==> src/rtl/stack_ctrl.sv <==
// stack_ctrl: LIFO controller that drives a 1024x4 single-port synchronous-read stack RAM.
// Defining STACK_HWM_EN adds the high-water-mark output hwm.
module stack_ctrl #(
  parameter int ADDR_W = 10,
  parameter int DATA_W = 4
) (
  input  logic              clk,
  input  logic              rst,
  input  logic              clear,
  input  logic              push,
  input  logic [DATA_W-1:0] push_data,
  input  logic              pop,
  output logic              pop_valid,
  output logic [DATA_W-1:0] pop_data,
  output logic [ADDR_W:0]   count,
  output logic              empty,
  output logic              full,
  output logic              ovf,
  output logic              unf,
`ifdef STACK_HWM_EN
  output logic [ADDR_W:0]   hwm,
`endif
  output logic [ADDR_W-1:0] ram_addra,
  output logic              ram_cea,
  output logic              ram_wea,
  output logic [DATA_W-1:0] ram_dia,
  input  logic [DATA_W-1:0] ram_doa
);

  localparam logic [ADDR_W:0] DEPTH  = {1'b1, {ADDR_W{1'b0}}};
  localparam logic [ADDR_W:0] SP_ONE = {{ADDR_W{1'b0}}, 1'b1};

  logic [ADDR_W:0] sp;
  logic [ADDR_W:0] sp_inc;
  logic [ADDR_W:0] sp_dec;
  logic            is_full;
  logic            is_empty;
  logic            push_ok;
  logic            pop_ok;
  logic            push_rej;
  logic            pop_rej;
  logic            pop_pend;

  assign sp_inc   = sp + SP_ONE;
  assign sp_dec   = sp - SP_ONE;
  assign is_full  = (sp == DEPTH);
  assign is_empty = (sp == '0);

  // Push outranks pop, so a simultaneous pop is silently dropped.
  assign push_ok  = push && !clear && !is_full;
  assign push_rej = push && !clear && is_full;
  assign pop_ok   = pop && !push && !clear && !is_empty;
  assign pop_rej  = pop && !push && !clear && is_empty;

  always_comb begin
    ram_cea   = 1'b0;
    ram_wea   = 1'b0;
    ram_dia   = push_data;
    ram_addra = push ? sp[ADDR_W-1:0] : sp_dec[ADDR_W-1:0];
    if (!rst) begin
      ram_cea = push_ok || pop_ok;
      ram_wea = push_ok;
    end
  end

  always_ff @(posedge clk or posedge rst) begin
    if (rst) begin
      sp       <= '0;
      ovf      <= 1'b0;
      unf      <= 1'b0;
      pop_pend <= 1'b0;
    end else if (clear) begin
      sp       <= '0;
      ovf      <= 1'b0;
      unf      <= 1'b0;
      pop_pend <= 1'b0;
    end else begin
      pop_pend <= pop_ok;
      if (push_ok) begin
        sp <= sp_inc;
      end else if (pop_ok) begin
        sp <= sp_dec;
      end
      if (push_rej) begin
        ovf <= 1'b1;
      end
      if (pop_rej) begin
        unf <= 1'b1;
      end
    end
  end

`ifdef STACK_HWM_EN
  always_ff @(posedge clk or posedge rst) begin
    if (rst) begin
      hwm <= '0;
    end else if (clear) begin
      hwm <= '0;
    end else if (push_ok && (sp_inc > hwm)) begin
      hwm <= sp_inc;
    end
  end
`endif

  // The RAM read port has no output register, so the result is passed straight through.
  assign pop_valid = pop_pend;
  assign pop_data  = pop_pend ? ram_doa : '0;
  assign count     = sp;
  assign empty     = is_empty;
  assign full      = is_full;

endmodule

==> config.mk <==
export PLATFORM = ihp-sg13g2
export DESIGN_NAME = stack_ctrl
export DESIGN_NICKNAME = d
export VERILOG_FILES = /design/src/rtl/stack_ctrl.sv
export SDC_FILE = /design/constraint.sdc
export NUM_CORES = 1
export LEC_CHECK = 0
export ABC_CLOCK_PERIOD_IN_PS = 3600
export BUFFER_PORTS_ARGS = -buffer_cell sg13g2_buf_4
export CAP_MARGIN = 20
export CORE_MARGIN = 20
export CORE_UTILIZATION = 45
export CTS_BUF_LIST = sg13g2_buf_16
export CTS_CLUSTER_SIZE = 5
export DETAILED_ROUTE_END_ITERATION = 10
export PLACE_DENSITY = 0.79
export SLEW_MARGIN = 40
export SYNTH_ARGS = -nofsm -noshare
export SYNTH_HDL_FRONTEND = slang
export SYNTH_SLANG_ARGS = --single-unit
==> constraint.sdc <==
create_clock -name clk -period 3.6 [get_ports clk]
set_input_delay 1.08 -clock clk [delete_from_list [all_inputs] [get_ports clk]]
set_output_delay 1.08 -clock clk [all_outputs]
set_load 0.01 [all_outputs]
# Word-level counts from Yosys, hierarchy flattened
# Cells that the tools add are included.
# op_classes
add_sub_neg	2
n_reduce_logical	16
muxes	12
n_eq_ne	1
# op_table
operator	n
$mux W11	3
$add A11 B1 Y11 const B	1
$eq A11 B11 Y1 const B	1
$logic_not A11 Y1	1
$sub A11 B1 Y11 const B	1
$mux W10	1
$logic_and A1 B1 Y1	7
$mux W1	7
$logic_not A1 Y1	4
$mux W4	1
$reduce_bool A2 Y1	2
$reduce_bool A3 Y1	1
$logic_or A1 B1 Y1	1
# word_totals
wordCells	35
regBits	14
inputBits	13
output_inout_bits	36

# Logic depth before layout (Yosys ltp)
# Gate-level depths: netlist (run 1).
# logic_depth
ltp_word	7
depth_mapped	8
ltp_nobuf	6

# Least setup slack after synthesis (run 1)
# OpenSTA, ideal clock, no wires.
# synth_timing
kind	input -> output
start	in push
end	out ram_addra[2]
arrival_time_ps	1665
slack_ps	855
stages	4
required_time_ps	2520
path_buffers	2
path_cell_list	buf_1 -> buf_1 -> nor3_1 -> xor2_1
# synth_via
elab_chain_len	1
# synth_lines
element	line_no	source
from (decl)	10	input logic push,
$mux W10	59	ram_addra = push ? sp[ADDR_W-1:0] : sp_dec[ADDR_W-1:0];
to (decl)	23	output logic [ADDR_W-1:0] ram_addra,
# Every way passes these cells.

# Worst setup path in the final report (run 1)
# layout_timing
start	in push
end	out ram_cea
# layout_via
elab_chain_len	6
word_cells_on_any_way	8
classes_between	mux: 1; reduce/logical: 7
# layout_lines
element	line_no	source
$logic_not A1 Y1	52	assign pop_ok = pop && !push && !clear && !is_empty;
$logic_and A1 B1 Y1 (3 in series)	52	
$logic_or A1 B1 Y1 (*)	61	ram_cea = push_ok || pop_ok;
$mux W1 (*)	60	if (!rst) begin
to (decl)	24	output logic ram_cea,
# Mark *: on every way between the ends. The rest lies on a longest branch, timed or not.

==> results of run 1 <==
logic make-up (layout without fill, tap and decap cells):
family                    count (synthesis)  after routing  synth area share (%)
and+or+nand+nor                          89             89                 37.19
AOI/OAI and AO/OA                        36             36                 15.49
buffers and inverters                    26             69                 10.66
DFF                                      14             14                 28.99
xor gates and xnor gates                 10             10                 6.135
muxes                                     2              2                 1.534
metal layers:
layer   track usage, %  share of wire, %  up-vias
Metal3           10.73                49       67
Metal2           15.51                45      696
Metal1               -                 -      718
Metal5               0                 0        -
Metal4          0.2708               6.4        0
worst register-to-register path, stage by stage, from the launching register on:
cell      delay [ns]
dfrbpq_1        0.18
buf_1           0.16
nor4_2          0.25
nand4_1         0.30
buf_1           0.22
a21oi_1         0.15
a221oi_1        0.11
o21ai_1         0.12
stage by stage:
stage	power [mW]	utilization, %	worst slack [ns]
global route	0.8992	61.33	0.4560
CTS	0.8572	61.33	0.6048
floorplan	0.5312	-	0.8548
finish	0.8505	61.33	0.5880
detailed placement	0.6852	58.56	0.6305
global placement	0.6793	58.56	0.6679
area by class of cell:
class / count / area [um2] / share of cell area (%)
multi-input cells: 137 / 1428 / 47.52
repair buffers: 55 / 689.5 / 22.95
flip-flops and latches: 14 / 685.8 / 22.83
clock buffers: 3 / 136.1 / 4.529
inverters: 11 / 65.32 / 2.174
Yosys cell counts (2+ instances only):
master    count  share of area (%)
nand2b_1      5                1.9
nand3_1       6                2.3
dfrbpq_1     14                 29
buf_4         3                1.8
nor2b_1       3                1.2
a21oi_1      11                4.2
nor2_1       15                4.6
and4_1        3                1.8
buf_1         9                2.8
or4_1         2                1.2
and2_1        9                3.5
xnor2_1       9                5.5
nand4_1       7                3.2
a21o_1        2                1.1
o21ai_1      17                6.5
or2_1         2               0.77
mux2_1        2                1.5
or3_1         4                2.1
nor4_2        2                1.8
and3_1        4                2.1
nor3_1        9                3.5
nor4_1        2               0.92
nand2_1      11                3.4
nor3_2        2                1.4
inv_1        10                2.3
a221oi_1      5                3.1
sequential cells by signal, summed over array words and instances, names as in the netlist:
register,cells
ovf,1
count,11
pop_valid,1
unf,1
power by group through the flow:
stage | Clock (mW) | Sequential (mW) | Combinational (mW)
floorplan | 0 | 0.303 | 0.228
global placement | 0 | 0.299 | 0.380
detailed placement | 0 | 0.302 | 0.383
CTS | 0.169 | 0.300 | 0.387
global route | 0.174 | 0.304 | 0.421
finish | 0.166 | 0.300 | 0.385
final timing paths:
kind	startpoint	endpoint	slack, ns
setup / recovery	push	ram_cea	0.59
hold / removal	ovf	ovf	0.28
setup reg to reg	count[0]	count[4]	1.98
hold reg to reg	ovf	ovf	0.28
max in group asynchronous	rst	ovf	1.95
min in group asynchronous	rst	count[6]	1.32
==> flow_summary.ini, run 1 <==
[critical_path]
cpMaxStageDelayCell = nand3_1
critPathKind = in -> out
worstPathArrival_ns = 1.93
path_depth = 7
slowest_delay_ns = 0.18
crit_path_start_kind = input port
worstSetupEndpointType = output port
worst-path-buf-inv = 3
critPathRequiredTime_ns = 2.52
critical_path.max_fanout = 8
cp_cell_sequence = buf_4 -> buf_1 -> nor2_1 -> nand2_1 -> nand3_1 -> nor2_1 -> buf_4
r2r_cells = 7
crit_family = simple AND/OR/NAND/NOR gates

[pwr]
p_per_area_nw_per_um2 = 283.1
power.switching_mw = 0.2753
p_clk_share_pct = 19.5
vdd_drop_max_v = 0.001782
p_int_mw = 0.5751
p_sw_share_pct = 32.37
p_comb_share_pct = 45.2
pwr-share-seq_pct = 35.3
p_leak_nw = 138.7

[placed_design]
dpl-instance-area_um2 = 2869
gp_congestion = 0.5071
numPortBuffers = 40
dp_cells = 217
dp_hpwl_um = 4647

[floorplan]
fp.dieH_um = 112.5
core_um2 = 4899
die_width_um = 112.5
die_area_um2 = 12660
start_util_pct = 48.30
ioPinCount = 49
tapCellCount = 0
rows = 18

[sta]
fin_tns_setup_ns = 0
drv_fanout = 0
whs_ns = 0.2815
slew_viol_final = 0
rsz0062_at_grt = false
min_period_over_period_pct = 83.67
setup_viol = 0
fin_crit_ns = 3.012
max_freq_ghz = 0.3320
slew_headroom_pct = 89.48
skew_ns = 0.0007216
worst_pin_slew_ns = 0.2637
finalHoldViolCount = 0

[routing]
vias = 1481
ant_nets = 0
drt-metal2-wl_um = 2621
drc = 0
wl_metal4_um = 371
wl_per_cell_um = 26.43
route.metal3.wl_um = 2822
wirelength_um = 5814
viasPerCell = 6.732
drt_iter0_drc = 177
firstDrtPassIters = 4

[run_status]
outcome = finished clean

[cells_and_area]
final_common_cell = buf_4
instances_no_fill = 220
nFillCells = 274
nets = 235
diodes = 0
syn_to_final_growth_pct = 26.99
drive_gt1_share_pct = 23.18
final_cell_area_um2 = 3005
layout_common_cells = 40 x buf_4, 17 x o21ai_1, 15 x nor2_1, 15 x buf_1, 14 x dfrbpq_1

[clocking]
post_cts_resized = 0
clkTransAtPathRegs_ns = 0.02
h-tree-depth = 1
cts_setup_buffers = 0
clock_sinks = 14
clock_latency_ns = 0.12
cts_root_buf = buf_16
numCtsBuffers = 3
clockBufferDepth = 2
cts_hold_buf = 0
cts_tree = built

[worst_hold_path]
min_path_cells = 2
hp-class = reg -> reg

[synthesis]
syn_nets = 190
synth_warnings = 1
syn_inst = 177
avgSynthCellArea_um2 = 13.37
ys_types = 35
yosys_most_used_dff = dfrbpq_1
synth_seq_cells = 14
yosysSeqAreaShare_pct = 28.99
syn-cell-area_um2 = 2366

[grt]
gr-total-overflow = 0
grt_pass1_wl_um = 9216
grt_pass1_vias = 1492
antenna_found_initial = 0
grt_usage_pct = 6.472
grt_max_degree = 9

[job]
cap_viol_max_count = 0
Note: power is estimated with default switching activity, not from simulation.
==> run 2, diff against run 1 <==
--- a/config.mk
+++ b/config.mk
@@ -5,7 +5,8 @@
 export SDC_FILE = /design/constraint.sdc
 export NUM_CORES = 1
 export LEC_CHECK = 0
-export ABC_CLOCK_PERIOD_IN_PS = 3600
+export ABC_AREA = 1
+export ABC_CLOCK_PERIOD_IN_PS = 2750
 export BUFFER_PORTS_ARGS = -buffer_cell sg13g2_buf_4
 export CAP_MARGIN = 20
 export CORE_MARGIN = 20
@@ -13,7 +14,7 @@
 export CTS_BUF_LIST = sg13g2_buf_16
 export CTS_CLUSTER_SIZE = 5
 export DETAILED_ROUTE_END_ITERATION = 10
-export PLACE_DENSITY = 0.79
+export PLACE_DENSITY = 0.85
 export SLEW_MARGIN = 40
 export SYNTH_ARGS = -nofsm -noshare
 export SYNTH_HDL_FRONTEND = slang
==> constraint.sdc (replaced) <==
create_clock -name clk -period 2.75 [get_ports clk]
set_input_delay 0.825 -clock clk [delete_from_list [all_inputs] [get_ports clk]]
set_output_delay 0.825 -clock clk [all_outputs]
set_load 0.01 [all_outputs]
==> flow_summary.ini, run 2 <==
[run_status]
outcome = finished clean

[routing]
drc = 0
wirelength_um = 4921
top_layer_used = Metal4
vias = 1195
drt_iter0_drc = 76
drt-metal2-wl_um = 2645
route.metal3.wl_um = 2115
viasPerCell = 5.829
wl_per_cell_um = 24.00
firstDrtPassIters = 4
ant_nets = 0
wl_metal4_um = 161

[pwr]
p_per_area_nw_per_um2 = 277.7
p_clk_share_pct = 29.4
p_leak_nw = 102.2
p_int_mw = 0.5581
p_comb_share_pct = 26.9
power.switching_mw = 0.1809
p_sw_share_pct = 24.47
vdd_drop_max_v = 0.001907
pwr-share-seq_pct = 43.8
total_power_mw = 0.7390

[cells_and_area]
final_util_pct = 67.42
layout_common_cells = 40 x buf_4, 31 x nand2_1, 22 x inv_1, 20 x nor2_1
largest_reg_flops = 11
diodes = 0
nets = 220
drive_gt1_share_pct = 24.88
final_common_cell = buf_4
syn_to_final_growth_pct = 37.23

[worst_hold_path]
worstHoldStart = ovf
hp-class = reg -> reg
min_to = ovf
min_path_cells = 2

[critical_path]
worstPathArrival_ns = 1.69
rr_startpoint = count[0]
worstSetupEndpointType = output port
slowest_delay_ns = 0.16
ff2ff_setup_slack_ns = 1.03
critical_path.max_fanout = 6
cp_cell_sequence = buf_4 -> inv_1 -> and3_1 -> nand2_1 -> nand2_1 -> inv_1 -> nor2_1 -> buf_4
critPathRequiredTime_ns = 1.93
critPathKind = in -> out
reg2reg_to = count[9]
cpMaxStageDelayCell = and3_1
r2r_cells = 11
crit_path_start_kind = input port

[grt]
grt_pass1_vias = 1171
gr-total-overflow = 0
grt_max_degree = 9
antenna_found_initial = 0
grt_usage_pct = 6.311
grt_pass1_wl_um = 7660

[clocking]
cts_hold_buf = 0
h-tree-depth = 1
clkTransAtPathRegs_ns = 0.02
cts_setup_buffers = 0
clock_latency_ns = 0.12
cts_root_buf = buf_16
post_cts_resized = 0
clockBufferDepth = 2
clock_sinks = 14
numCtsBuffers = 3
cts_tree = built

[sta]
finalHoldViolCount = 0
worst_pin_slew_ns = 0.2279
drv_fanout = 0
slew_viol_final = 0
skew_ns = 0.0002012
fin_crit_ns = 2.517
setup_viol = 0
slew_headroom_pct = 90.91
max_freq_ghz = 0.3974
fin_tns_setup_ns = 0
rsz0062_at_grt = false
min_period_over_period_pct = 91.52

[synthesis]
ys_top_cells_by_count = 31 x nand2_1, 22 x inv_1, 20 x nor2_1
syn_nets = 173
yosys.area.top_type_share_pct = 35.37
syn_inst = 160
yosysSeqAreaShare_pct = 35.37
netlist_top_cells_area = dfrbpq_1 35%, nand2_1 12%, xnor2_1 8.2%
yosys.cell_count.top_type = nand2_1
synth_warnings = 1
yosys_most_used_dff = dfrbpq_1
avgSynthCellArea_um2 = 12.12
synth_top_area_cell = dfrbpq_1
synth_seq_cells = 14
syn-cell-area_um2 = 1940
ys_types = 24

[floorplan]
core_um2 = 3948
rows = 16
ioPinCount = 49
fp.dieH_um = 105.7
tapCellCount = 0
start_util_pct = 49.13
die_area_um2 = 11160
die_width_um = 105.7

[job]
cap_viol_max_count = 0

[placed_design]
dp_hpwl_um = 3951
numPortBuffers = 40
gp_congestion = 0.5246
run 2: cell count changes after synthesis, moves of 5 or more:
cell      before  now
nand2_1       11   31
inv_1         10   22
nor3_1         9    2
and2_1         9    0
nor2_1        15   20
a22oi_1        0    8
a221oi_1       5    0
run 2: through the flow:
step | instances | area (um2) | setup slack, ns | hold slack (ns)
floorplan | 160 | 1940 | 0.4225 | 0.2855
global placement | 202 | 2526 | 0.3364 | 0.2842
detailed placement | 202 | 2526 | 0.2819 | 0.2944
CTS | 205 | 2662 | 0.2516 | 0.3006
global route | 205 | 2662 | 0.07021 | 0.3143
finish | 205 | 2662 | 0.2333 | 0.3013
run 2: critical path: cells and delay by family:
family        cells  cell delay [ns]
simple gates      4             0.53
buf+inv           4             0.34
run 2: area by class of cell:
class | count | area [um2]
Fill cell | 198 | 1286
Multi-Input combinational cell | 113 | 1041
Sequential cell | 14 | 685.8
Timing Repair Buffer | 49 | 645.9
Inverter | 26 | 152.4
Clock buffer | 3 | 136.1
run 2: worst max-delay path by stage:
stage,slack [ns],depth (start not counted),from,to
global placement,0.34,8,push,ram_cea
CTS,0.25,11,count[0],ram_cea
floorplan,0.42,7,push,ram_cea
finish,0.23,8,push,ram_cea
detailed placement,0.28,8,push,ram_cea
global route,0.07,11,count[0],ram_cea
run 2: power groups by stage:
stage | combinational (mW) | clock [mW] | sequential [mW]
after global routing | 0.217 | 0.226 | 0.326
after global placement | 0.191 | 0 | 0.323
final | 0.199 | 0.217 | 0.323
after CTS | 0.200 | 0.219 | 0.324
after detailed placement | 0.197 | 0 | 0.325
after floorplan | 0.0997 | 0 | 0.324
run 2: kinds of logic after synthesis:
logic type | synth area share [%]
AND/OR/NAND/NOR | 30.41
buffers and inverters | 10.95
flip-flops | 35.37
AO/OA/AOI/OAI | 15.05
XOR/XNOR | 8.233
run 2: routing by layer:
metal   up-vias  track usage [%]
Metal2      550            16.73
Metal1      617                -
Metal5        -                0
Metal4        0           0.1338
Metal3       28            9.388
==> run 3, diff against run 2 <==
--- a/config.mk
+++ b/config.mk
@@ -9,7 +9,7 @@
 export ABC_CLOCK_PERIOD_IN_PS = 2750
 export BUFFER_PORTS_ARGS = -buffer_cell sg13g2_buf_4
 export CAP_MARGIN = 20
-export CORE_MARGIN = 20
+export CORE_MARGIN = 22
 export CORE_UTILIZATION = 45
 export CTS_BUF_LIST = sg13g2_buf_16
 export CTS_CLUSTER_SIZE = 5
==> flow_summary.ini, run 3 (synthesis gave the netlist of run 2 again) <==
[grt]
grt_pass1_vias = 1194
grt_usage_pct = 5.832
grt_pass1_wl_um = 7768
antenna_found_initial = 0
grt_max_degree = 9
gr-total-overflow = 0

[routing]
route.metal3.wl_um = 2252
wl_metal4_um = 284
wirelength_um = 4921
firstDrtPassIters = 4
wl_per_cell_um = 23.89
drt_iter0_drc = 137
drc = 0
viasPerCell = 5.888
drt-metal2-wl_um = 2384
vias = 1213
ant_nets = 0

[cells_and_area]
final_cell_area_um2 = 2669
diodes = 0
multi_input_area_um2 = 1041
final_common_cell = buf_4
layout_common_cells = 40 x buf_4, 31 x nand2_1, 22 x inv_1, 20 x nor2_1
drive_gt1_share_pct = 24.76
syn_to_final_growth_pct = 37.61
regArea_um2 = 685.8
nFillCells = 216
nets = 221
final_util_pct = 63.62
largest_reg_flops = 11

[clocking]
clock_latency_ns = 0.12
post_cts_resized = 0
cts_setup_buffers = 0
cts_root_buf = buf_16
cts_tree = built
clkTransAtPathRegs_ns = 0.02
clockBufferDepth = 2
h-tree-depth = 1
numCtsBuffers = 3
clock_sinks = 14
cts_hold_buf = 0

[placed_design]
dpl-instance-area_um2 = 2533
post-place-ws_ns = 0.3395
numPortBuffers = 40
gp_congestion = 0.5707
dp_hpwl_um = 3941

[worst_hold_path]
hp-class = reg -> reg
worstHoldStart = ovf

[floorplan]
core_um2 = 4195
start_util_pct = 46.24
rows = 17
die_area_um2 = 12020
die_width_um = 109.7
ioPinCount = 49
fp.dieH_um = 109.7
tapCellCount = 0

[critical_path]
critical_path.max_fanout = 8
critPathKind = in -> out
worstPathArrival_ns = 1.61
ff2ff_setup_slack_ns = 0.95
critPathLaunch = push
rr_startpoint = count[0]
critPathRequiredTime_ns = 1.93
crit_path_start_kind = input port
worstSetupEndpointType = output port

[pwr]
vdd_drop_max_v = 0.004940
p_per_area_nw_per_um2 = 275.2
p_leak_nw = 118.1

[run_status]
outcome = finished clean

[sta]
drv_fanout = 0
skew_ns = 0.001548
min_period_over_period_pct = 88.70
fin_tns_setup_ns = 0
finalHoldViolCount = 0
setup_viol = 0
worst_pin_slew_ns = 0.2537
max_freq_ghz = 0.4100
slew_viol_final = 0
worst_slack_ns = 0.3108
fin_crit_ns = 2.439
slew_headroom_pct = 89.88
rsz0062_at_grt = false
whs_ns = 0.2854

[job]
cap_viol_max_count = 0
-- run 3: power by group --
| group | switching (mW) | internal, mW |
|---|---|---|
| clock network | 0.0561 | 0.159 |
| registers | 0.0197 | 0.303 |
| logic | 0.100 | 0.0961 |
| total | 0.176 | 0.558 |
-- run 3: cell type report --
class                      instances  share of cell area, %
sequential                        14                  25.70
inverter                          26                  5.710
timing repair buffer              50                  24.47
clock buffer                       3                  5.099
multi-input combinational        113                  39.02
-- run 3: worst paths after layout --
kind / cells after the start / endpoint
setup / recovery: 8 / ram_cea
hold / removal: 2 / ovf
setup reg to reg: 11 / count[10]
hold reg to reg: 2 / ovf
max in group asynchronous: 3 / count[7]
min in group asynchronous: 2 / ovf
-- run 3: worst max-delay path, stage by stage --
cell     delay, ns
buf_4         0.06
inv_1         0.13
and3_1        0.17
nand2_1       0.08
nand2_1       0.10
inv_1         0.06
nor2_1        0.08
buf_4         0.11
-- run 3: through the flow --
step / cells / power (mW)
floorplan: 160 / 0.4242
global route: 206 / 0.7651
finish: 206 / 0.7345
global placement: 203 / 0.5157
CTS: 206 / 0.7394
detailed placement: 203 / 0.5216
-- run 3: per-layer routing --
metal / GRT usage [%] / share of wire, % / vias to the layer above
Metal5: 0 / 0 / -
Metal3: 9.102 / 46 / 59
Metal2: 14.89 / 48 / 537
Metal4: 0.07984 / 5.8 / 0
Metal1: - / - / 617
